`config.mk`:
```
export PLATFORM = ihp-sg13g2
export DESIGN_NAME = ca_code_gen_epl
export DESIGN_NICKNAME = d
export VERILOG_FILES = /design/src/rtl/gps_ca_pkg.sv /design/src/rtl/ca_gold_lfsr.sv /design/src/rtl/ca_code_gen_epl.sv
export SDC_FILE = /design/constraint.sdc
export NUM_CORES = 1
export LEC_CHECK = 0
export ABC_AREA = 0
export BUFFER_PORTS_ARGS = -buffer_cell sg13g2_buf_2
export CAP_MARGIN = 20
export CORE_MARGIN = 35
export CORE_UTILIZATION = 30
export CTS_BUF_LIST = sg13g2_buf_8
export DETAILED_ROUTE_END_ITERATION = 8
export GPL_TIMING_DRIVEN = 0
export RECOVER_POWER = 25
export SYNTH_ARGS = -nofsm -noshare
export SYNTH_HDL_FRONTEND = slang
export SYNTH_SLANG_ARGS = --single-unit
```
`constraint.sdc`:
```
create_clock -name clk -period 1.8 [get_ports clk]
set_input_delay 0.45 -clock clk [delete_from_list [all_inputs] [get_ports clk]]
set_output_delay 0.45 -clock clk [all_outputs]
set_load 0.005 [all_outputs]
```
`src/rtl/gps_ca_pkg.sv`:
```
// Shared constants, FSM state type and G2 phase-select table for the C/A generator.
package gps_ca_pkg;

    localparam int unsigned CA_LEN  = 1023;
    localparam int unsigned PHASE_W = 10;
    localparam int unsigned LFSR_W  = 10;

    typedef enum logic [1:0] {
        IDLE = 2'd0,
        RUN  = 2'd1,
        SLEW = 2'd2
    } state_t;

    // {tapA, tapB} G2 stage pairs (stage numbers 1..10), indexed by PRN-1.
    localparam logic [7:0] G2_TAP_TABLE [32] = '{
        8'h26, 8'h37, 8'h48, 8'h59, 8'h19, 8'h2A, 8'h18, 8'h29,
        8'h3A, 8'h23, 8'h34, 8'h56, 8'h67, 8'h78, 8'h89, 8'h9A,
        8'h14, 8'h25, 8'h36, 8'h47, 8'h58, 8'h69, 8'h13, 8'h46,
        8'h57, 8'h68, 8'h79, 8'h8A, 8'h16, 8'h27, 8'h38, 8'h49
    };

endpackage

```
`src/rtl/ca_gold_lfsr.sv`:
```
// G1/G2 Gold-code register pair with PRN-selected G2 phase taps.
// Ports:
//   clk, reset  clock and asynchronous active-high reset
//   advance     shift both registers one chip
//   restart     latch prn and reload both registers with all ones
//   prn         satellite index 0..31 (sampled on restart)
//   chip        current Gold-code chip (combinational from registers)
module ca_gold_lfsr
    import gps_ca_pkg::*;
(
    input  logic       clk,
    input  logic       reset,
    input  logic       advance,
    input  logic       restart,
    input  logic [4:0] prn,
    output logic       chip
);

    // Register bit k-1 holds polynomial stage k.
    logic [LFSR_W-1:0] g1;
    logic [LFSR_W-1:0] g2;
    logic [4:0]        prn_q;
    logic [3:0]        tap_a;
    logic [3:0]        tap_b;
    logic [3:0]        idx_a;
    logic [3:0]        idx_b;

    assign {tap_a, tap_b} = G2_TAP_TABLE[prn_q];
    assign idx_a = tap_a - 4'd1;
    assign idx_b = tap_b - 4'd1;
    assign chip  = g1[9] ^ g2[idx_a] ^ g2[idx_b];

    // G1 = 1+x^3+x^10, G2 = 1+x^2+x^3+x^6+x^8+x^9+x^10; shift left, feed stage 1.
    always_ff @(posedge clk or posedge reset) begin
        if (reset) begin
            prn_q <= '0;
            g1    <= '1;
            g2    <= '1;
        end else if (restart) begin
            prn_q <= prn;
            g1    <= '1;
            g2    <= '1;
        end else if (advance) begin
            g1 <= {g1[8:0], g1[2] ^ g1[9]};
            g2 <= {g2[8:0], g2[1] ^ g2[2] ^ g2[5] ^ g2[7] ^ g2[8] ^ g2[9]};
        end
    end

endmodule

```
`src/rtl/ca_code_gen_epl.sv`:
```
// GPS L1 C/A code generator for one tracking channel with early/prompt/late
// replicas, PRN reload, code-phase slew handshake and code-epoch strobe.
// Ports:
//   clk, reset        clock and asynchronous active-high reset
//   enable            chip strobe from the code NCO
//   load, prn         restart the code at phase 0 for a new PRN
//   slew_req/chips    delay the code by slew_chips chips (RUN only)
//   slew_done, busy   slew completion pulse and in-progress flag
//   code_phase, epoch chip index of code_early and 1022->0 wrap pulse
//   code_early/prompt/late  replicas spaced SPACING chips apart
module ca_code_gen_epl
    import gps_ca_pkg::*;
#(
    parameter int unsigned SPACING = 1,
    parameter int unsigned SLEW_W  = 10
) (
    input  logic              clk,
    input  logic              reset,
    input  logic              enable,
    input  logic              load,
    input  logic [4:0]        prn,
    input  logic              slew_req,
    input  logic [SLEW_W-1:0] slew_chips,
    output logic              slew_done,
    output logic              busy,
    output logic [9:0]        code_phase,
    output logic              epoch,
    output logic              code_early,
    output logic              code_prompt,
    output logic              code_late
);

    localparam int unsigned LINE_W = 2 * SPACING;

    state_t            state;
    logic [SLEW_W-1:0] slew_cnt;
    logic [LINE_W-1:0] line;
    logic              chip;
    logic              advance;

    // Generator only moves on RUN strobes; load takes priority over enable.
    assign advance = (state == RUN) && enable && !load;

    ca_gold_lfsr u_lfsr (
        .clk     (clk),
        .reset   (reset),
        .advance (advance),
        .restart (load),
        .prn     (prn),
        .chip    (chip)
    );

    // Replicas read 0 while idle so a reset channel presents a quiet output.
    assign code_early  = chip & (state != IDLE);
    assign code_prompt = line[SPACING-1];
    assign code_late   = line[LINE_W-1];

    // Control FSM with phase counter, delay line, slew counter and strobes.
    always_ff @(posedge clk or posedge reset) begin
        if (reset) begin
            state      <= IDLE;
            code_phase <= '0;
            line       <= '0;
            slew_cnt   <= '0;
            slew_done  <= 1'b0;
            epoch      <= 1'b0;
            busy       <= 1'b0;
        end else begin
            slew_done <= 1'b0;
            epoch     <= 1'b0;
            if (load) begin
                state      <= RUN;
                code_phase <= '0;
                line       <= '0;
                slew_cnt   <= '0;
                busy       <= 1'b0;
            end else begin
                case (state)
                    IDLE: begin
                        state <= IDLE;
                    end
                    RUN: begin
                        if (enable) begin
                            line <= {line[LINE_W-2:0], code_early};
                            if (code_phase == PHASE_W'(CA_LEN - 1)) begin
                                code_phase <= '0;
                                epoch      <= 1'b1;
                            end else begin
                                code_phase <= code_phase + PHASE_W'(1);
                            end
                        end
                        if (slew_req) begin
                            slew_cnt <= slew_chips;
                            state    <= SLEW;
                            busy     <= 1'b1;
                        end
                    end
                    SLEW: begin
                        // A zero-length slew completes without consuming a strobe.
                        if (slew_cnt == '0) begin
                            state     <= RUN;
                            busy      <= 1'b0;
                            slew_done <= 1'b1;
                        end else if (enable) begin
                            slew_cnt <= slew_cnt - SLEW_W'(1);
                            if (slew_cnt == SLEW_W'(1)) begin
                                state     <= RUN;
                                busy      <= 1'b0;
                                slew_done <= 1'b1;
                            end
                        end
                    end
                    default: begin
                        state <= IDLE;
                    end
                endcase
            end
        end
    end

endmodule
```
# After elaboration in Yosys (flattened, before gate mapping)
# Memory sizes are Yosys's and may differ from the RTL's.
# Cells that the tools add are included.
[totals] reg_bits=52 latch_bits=0 ram_bits=0 rom_bits=256 inputBits=20 output_inout_bits=16 elab_cells=93 memories=1
[classes] n_addsub=4 n_mul=0 div_mod_pow=0 magnitude_cmp=3 n_eq_ne=9 shift=0 mux=43 bitwise_logic=10 n_reduce_logical=13
[memory_table] name="(no name shown)" depth=32 width=8 rd=1 rd_ports_with_merged_regs=0 wr=0 line="ca_gold_lfsr.sv:28" text="assign {tap_a, tap_b} = G2_TAP_TABLE[prn_q];"
[ops] operator="10-bit two-way mux" n=12
[ops] operator="10-bit case mux with 2 select lines" n=1
[ops] operator="1-bit two-way mux" n=16
[ops] operator="2-bit two-way mux" n=8
[ops] operator="8-bit two-way mux" n=2
[ops] operator="10-bit by 1-bit adder with 10-bit output, second input constant" n=1
[ops] operator="10-bit by 1-bit equality test with 1-bit output, second input constant" n=1
[ops] operator="10-bit equality test, second input constant" n=1
[ops] operator="10-bit logical NOT" n=1
[ops] operator="4-bit by 5-bit < comparator with 1-bit output, second input constant" n=2
[ops] operator="10-bit by 1-bit subtractor with 10-bit output, second input constant" n=1
[ops] operator="3-bit inequality test, second input constant" n=3
[ops] operator="1-bit binary-select mux with 4-bit select" n=2
[ops] operator="4-bit inequality test, second input constant" n=2
[ops] operator="4-bit AND reduction" n=2
[ops] operator="2-bit nonzero test" n=4
[ops] operator="4-bit by 1-bit subtractor with 4-bit output, second input constant" n=2
[ops] operator="1-bit bitwise XOR" n=8
[ops] operator="6-bit >= comparator, second input constant" n=1
[ops] operator="5-bit NOT with 6-bit output" n=1
[ops] operator="2-bit case mux with 2 select lines" n=1
[ops] operator="3-bit AND reduction" n=1
[ops] operator="3-bit nonzero test" n=1
[ops] operator="2-bit by 1-bit equality test with 1-bit output, second input constant" n=1
[ops] operator="other kinds (6)" n=7

# Longest topological paths before layout
[depth] ltp_word=13 mapped_depth=12 ltp_nobuf=9

# By module
# A second synthesis with hierarchy kept.
[unflattened] hier_cells=376 hier_area_um2=5782.3
[by_module_without_submodules] mod="ca_code_gen_epl" instances=1 cells_per_inst=182 area_per_inst_um2=2893.9 seq_area_each_um2=1322.7
[by_module_without_submodules] mod="ca_gold_lfsr" instances=1 cells_per_inst=194 area_per_inst_um2=2888.4 seq_area_each_um2=1224.7

# Least setup slack after synthesis
# OpenSTA, ideal clock, no wires.
[synth_timing] path_kind="register to output" start="register u_lfsr.prn_q[2]" end="output port code_early" arrival_time_ns=1.320 required_ns=1.350 setup_slack_ns=0.030 path_stages_with_launch=12 path_buffers=2 path_cell_list="dfrbpq_1 buf_16 nor2b_2 buf_8 or3_2 mux2_1 nand4_1 and3_1 or3_1 a22oi_1 xnor2_1 nor2_1"
[synth_between] elab_chain_cells=10 elab_cells_between_ends=13 cone_classes="add/sub (2); mux (6); bitwise (4); memory (1)"
[synth_lines] element="start: declaration" line="ca_gold_lfsr.sv:22" text="logic [4:0] prn_q;"
[synth_lines] element="start signal: assignment" line="ca_gold_lfsr.sv:40" text="prn_q <= prn;"
[synth_lines] element="5-bit NOT with 6-bit output (not written as such) *" line="ca_gold_lfsr.sv:28"
[synth_lines] element="memory 32 x 8 bit *"
[synth_lines] element="8-bit two-way mux (not written as such) * (2 in a row)" line="ca_gold_lfsr.sv:28"
[synth_lines] element="4-bit by 1-bit subtractor with 4-bit output" line="ca_gold_lfsr.sv:29" text="assign idx_a = tap_a - 4'd1;"
[synth_lines] element="1-bit binary-select mux with 4-bit select" line="ca_gold_lfsr.sv:31" text="assign chip = g1[9] ^ g2[idx_a] ^ g2[idx_b];"
[synth_lines] element="1-bit two-way mux (not written as such)" line="ca_gold_lfsr.sv:31"
[synth_lines] element="1-bit bitwise XOR" line="ca_gold_lfsr.sv:31"
[synth_lines] element="1-bit bitwise XOR *" line="ca_gold_lfsr.sv:31"
[synth_lines] element="1-bit bitwise AND *" line="ca_code_gen_epl.sv:54" text="assign code_early = chip & (state != IDLE);"
[synth_lines] element="end: declaration" line="ca_code_gen_epl.sv:28" text="output logic code_early,"
# Every way passes the cells marked *; elsewhere a longest branch is shown, timed or not. The select of a mux whose other input is x is not followed.

# Final worst setup path
[layout_timing] start="register u_lfsr.prn_q[0]" end="output port code_early"
# Same word-level chain as after synthesis.

==> insert_results.sql <==
INSERT INTO impl_metrics (metric_group, metric, value, unit) VALUES
('outcome', 'outcome', 'complete, but fails checks', ''),
('outcome', 'failed_checks', 'negative setup slack', ''),
('cts', 'clock_sink_count', '52', ''),
('detailed_routing', 'finalWirelength', '15400', 'µm'),
('critical_path', 'worst_setup_startpoint', 'u_lfsr.prn_q[0]', ''),
('yosys', 'synth_top_cells_by_area', 'sg13g2_dfrbpq_1, sg13g2_a22oi_1, sg13g2_o21ai_1', ''),
('critical_path', 'worstSetupPathType', 'flop to output pin', ''),
('cts', 'cts.clk_slew.worst_paths', '0.03', 'ns'),
('critical_path', 'crit_path_max_fanout', '7', ''),
('yosys', 'synth_area', '6320', 'µm²'),
('detailed_routing', 'postRouteAntennaNets', '0', ''),
('floorplanning', 'die_h', '215', 'µm'),
('finish', 'share_of_the_core_filled_with_cells_in_the_final_layout', '0.386', ''),
('cts', 'cts.hold.buffers_added', '0', ''),
('sta', 'slew_viol_final', '0', ''),
('placement', 'preCtsSetupSlack', '-0.628', 'ns'),
('finish', 'layout-area-overhead-vs-synth', '23.8', '%'),
('yosys', 'synthDominantAreaCellType', 'sg13g2_dfrbpq_1', ''),
('yosys', 'ys_types', '35', ''),
('floorplanning', 'floorplan.initialDensity', '0.312', ''),
('critical_path', 'worstSetupStartpointType', 'flop', ''),
('yosys', 'nets_in_the_synthesized_netlist', '460', ''),
('sta', 'maxSlewHeadroom', '0.875', ''),
('critical_path', 'endpoint_kind', 'output pin', ''),
('global_route', 'globalRouteTotalUtil', '0.0435', ''),
('yosys', 'syn-mean-instance-area', '14.4', 'µm²'),
('sta', 'layout_min_cycle_time', '2.22', 'ns'),
('yosys', 'ys_seq_elements', '52', ''),
('job', 'max-cap-violations', '0', ''),
('sta', 'drv_fanout', '0', ''),
('power', 'power_density', '391', 'nW/µm²'),
('power', 'peak_supply_drop', '3.99', 'mV'),
('global_route', 'grt_start_max_net_pins', '9', ''),
('sta', 'worst_slew_pin_slew', '0.314', 'ns'),
('critical_path', 'timing.critical_path.arrival', '1.77', 'ns'),
('floorplanning', 'die_w', '215', 'µm'),
('sta', 'layout_setup_ws', '-0.424', 'ns'),
('worst_hold_path', 'worst_hold_startpoint', 'slew_cnt[9]', ''),
('finish', 'fillers', '1307', ''),
('detailed_routing', 'firstDrtPassIters', '5', ''),
('cts', 'tritoncts_clock_tree', 'done', ''),
('yosys', 'yosysSeqAreaShare', '0.403', ''),
('critical_path', 'cp.required', '1.35', 'ns'),
('finish', 'design.final.nets', '581', ''),
('yosys', 'dominant_synthesized_flop_cell', 'sg13g2_dfrbpq_1', ''),
('detailed_routing', 'drc', '0', ''),
('finish', 'multi_input_comb_area', '3100', 'µm²'),
('cts', 'max-clock-path-buffers', '2', ''),
('finish', 'stdcell_area', '7820', 'µm²'),
('sta', 'report.final.setup_viol', '2', ''),
('placement', 'buffer_ports.inserted', '35', ''),
('floorplanning', 'fp-row-count', '37', ''),
('finish', 'share_of_post_route_cells_with_drive_strength_above_1', '0.192', ''),
('yosys', 'synth-warning-count', '1', ''),
('cts', 'cts_htree_levels', '3', ''),
('global_route', 'grt_overflow_total', '0', ''),
('detailed_routing', 'vias_per_inst', '6.63', ''),
('finish', 'number_of_diodes', '0', ''),
('cts', 'clock-root-buffer', 'sg13g2_buf_8', ''),
('sta', 'fmax_achieved', '0.450', 'GHz'),
('sta', 'setup-tns-final', '-0.732', 'ns'),
('floorplanning', 'well_tap_count', '0', ''),
('detailed_routing', 'route.vias.total', '3733', ''),
('cts', 'cts_made_buffers', '9', ''),
('finish', 'sequential_cell_area', '2560', 'µm²'),
('yosys', 'netlist.area_leader.share', '0.403', ''),
('floorplanning', 'core_area', '20300', 'µm²'),
('global_route', 'number_of_antenna_violations_at_the_first_check_in_global_routing', '0', ''),
('global_route', 'grt_pass1_vias', '3530', ''),
('detailed_routing', 'wire_per_inst', '27.3', 'µm'),
('sta', 'finalHoldViolCount', '0', '');
routing by layer:
layer	global-route usage	wire length, µm	vias to the layer above
Metal1	-	-	1805
Metal2	0.116	7950	1688
Metal3	0.0631	6180	224
Metal4	0.000949	1150	16
Metal5	0	105	-
power breakdown:
| group | internal [mW] | total (mW) | switching (mW) |
|---|---|---|---|
| sequential | 1.64 | 1.67 | 0.0294 |
| clock | 0.375 | 0.663 | 0.288 |
| combinational | 0.358 | 0.725 | 0.366 |
kinds of logic after synthesis:
family	share of synthesized area
buf+inv	0.112
xor+xnor	0.0414
simple gates	0.233
flops	0.403
mux	0.0115
compound gates	0.198
layout by cell type, fill, tap and decap left out, types with 11 or more instances in the layout:
master and count:
sg13g2_a21oi_1 19, sg13g2_a22oi_1 41, sg13g2_buf_1 71, sg13g2_buf_2 43, sg13g2_buf_8 25, sg13g2_dfrbpq_1 47, sg13g2_inv_1 45, sg13g2_nand2_1 26
sg13g2_nand2b_1 14, sg13g2_nor2_1 42, sg13g2_nor2b_1 12, sg13g2_nor3_1 11, sg13g2_o21ai_1 47
cell type report:
type,instances,share of cell area
plain buffers,30,0.0536
clock buffers,9,0.0272
clock inverters,4,0.00279
inverters,45,0.0341
multi-input cells,310,0.397
flip-flops and latches,52,0.327
repair buffers,113,0.158
what timing repair did:
action,4_1_cts,5_1_grt
setup buffers,67,20
resized for setup,49,30
endpoints found under the setup margin,10,8
pin swaps,16,20
endpoints found under the hold margin,0,0
stage by stage:
stage          total power [mW]  instances  hold WS (ns)
2_1_floorplan              2.06        440         0.268
3_3_place_gp               2.19        475         0.278
3_5_place_dp               2.22        511         0.288
4_1_cts                    2.98        545         0.298
5_1_grt                    3.17        563         0.313
6_report                   3.05        563         0.301
cells in the mapped netlist (6+ instances only):
cell type,count
sg13g2_nand2_1,28
sg13g2_buf_1,12
sg13g2_nor2b_1,13
sg13g2_nand2b_1,14
sg13g2_and2_1,7
sg13g2_o21ai_1,47
sg13g2_a22oi_1,41
sg13g2_buf_8,8
sg13g2_xnor2_1,9
sg13g2_a21oi_1,21
sg13g2_nor3_1,12
sg13g2_buf_2,7
sg13g2_nand4_1,10
sg13g2_dfrbpq_1,52
sg13g2_a21o_1,8
sg13g2_nor2_1,43
sg13g2_nand3_1,6
sg13g2_inv_1,43
sg13g2_a221oi_1,6
sg13g2_or2_1,10
sg13g2_nor2b_2,7
sg13g2_xor2_1,9
worst paths after layout:
check                          endpoint  slack, ns  cells past startpoint
setup reg to reg                line[0]      -0.31                     20
setup / recovery             code_early      -0.42                     14
hold reg to reg             slew_cnt[9]       0.30                      2
max in group asynchronous  u_lfsr.g1[0]       0.60                      5
hold / removal              slew_cnt[9]       0.30                      2
min in group asynchronous  u_lfsr.g2[9]       0.63                      3
registers in the layout, indices dropped and copies added, names as in the netlist:
name	flops
code_phase	10
slew_cnt	10
u_lfsr.g1	10
u_lfsr.g2	10
u_lfsr.prn_q	5
line	2
state	2
busy	1
epoch	1
slew_done	1
critical path, stage by stage, from the launching register on:
cell	delay (ns)
sg13g2_dfrbpq_2	0.20
sg13g2_buf_8	0.08
sg13g2_buf_16	0.08
sg13g2_buf_1	0.08
sg13g2_buf_1	0.08
sg13g2_xor2_1	0.11
sg13g2_buf_1	0.08
sg13g2_o21ai_1	0.09
sg13g2_nand2_1	0.08
sg13g2_o21ai_1	0.08
sg13g2_a22oi_1	0.14
sg13g2_o21ai_1	0.16
sg13g2_xnor2_1	0.18
sg13g2_nor2_1	0.07
sg13g2_buf_2	0.09
Note: power is estimated with default switching activity, not from simulation.
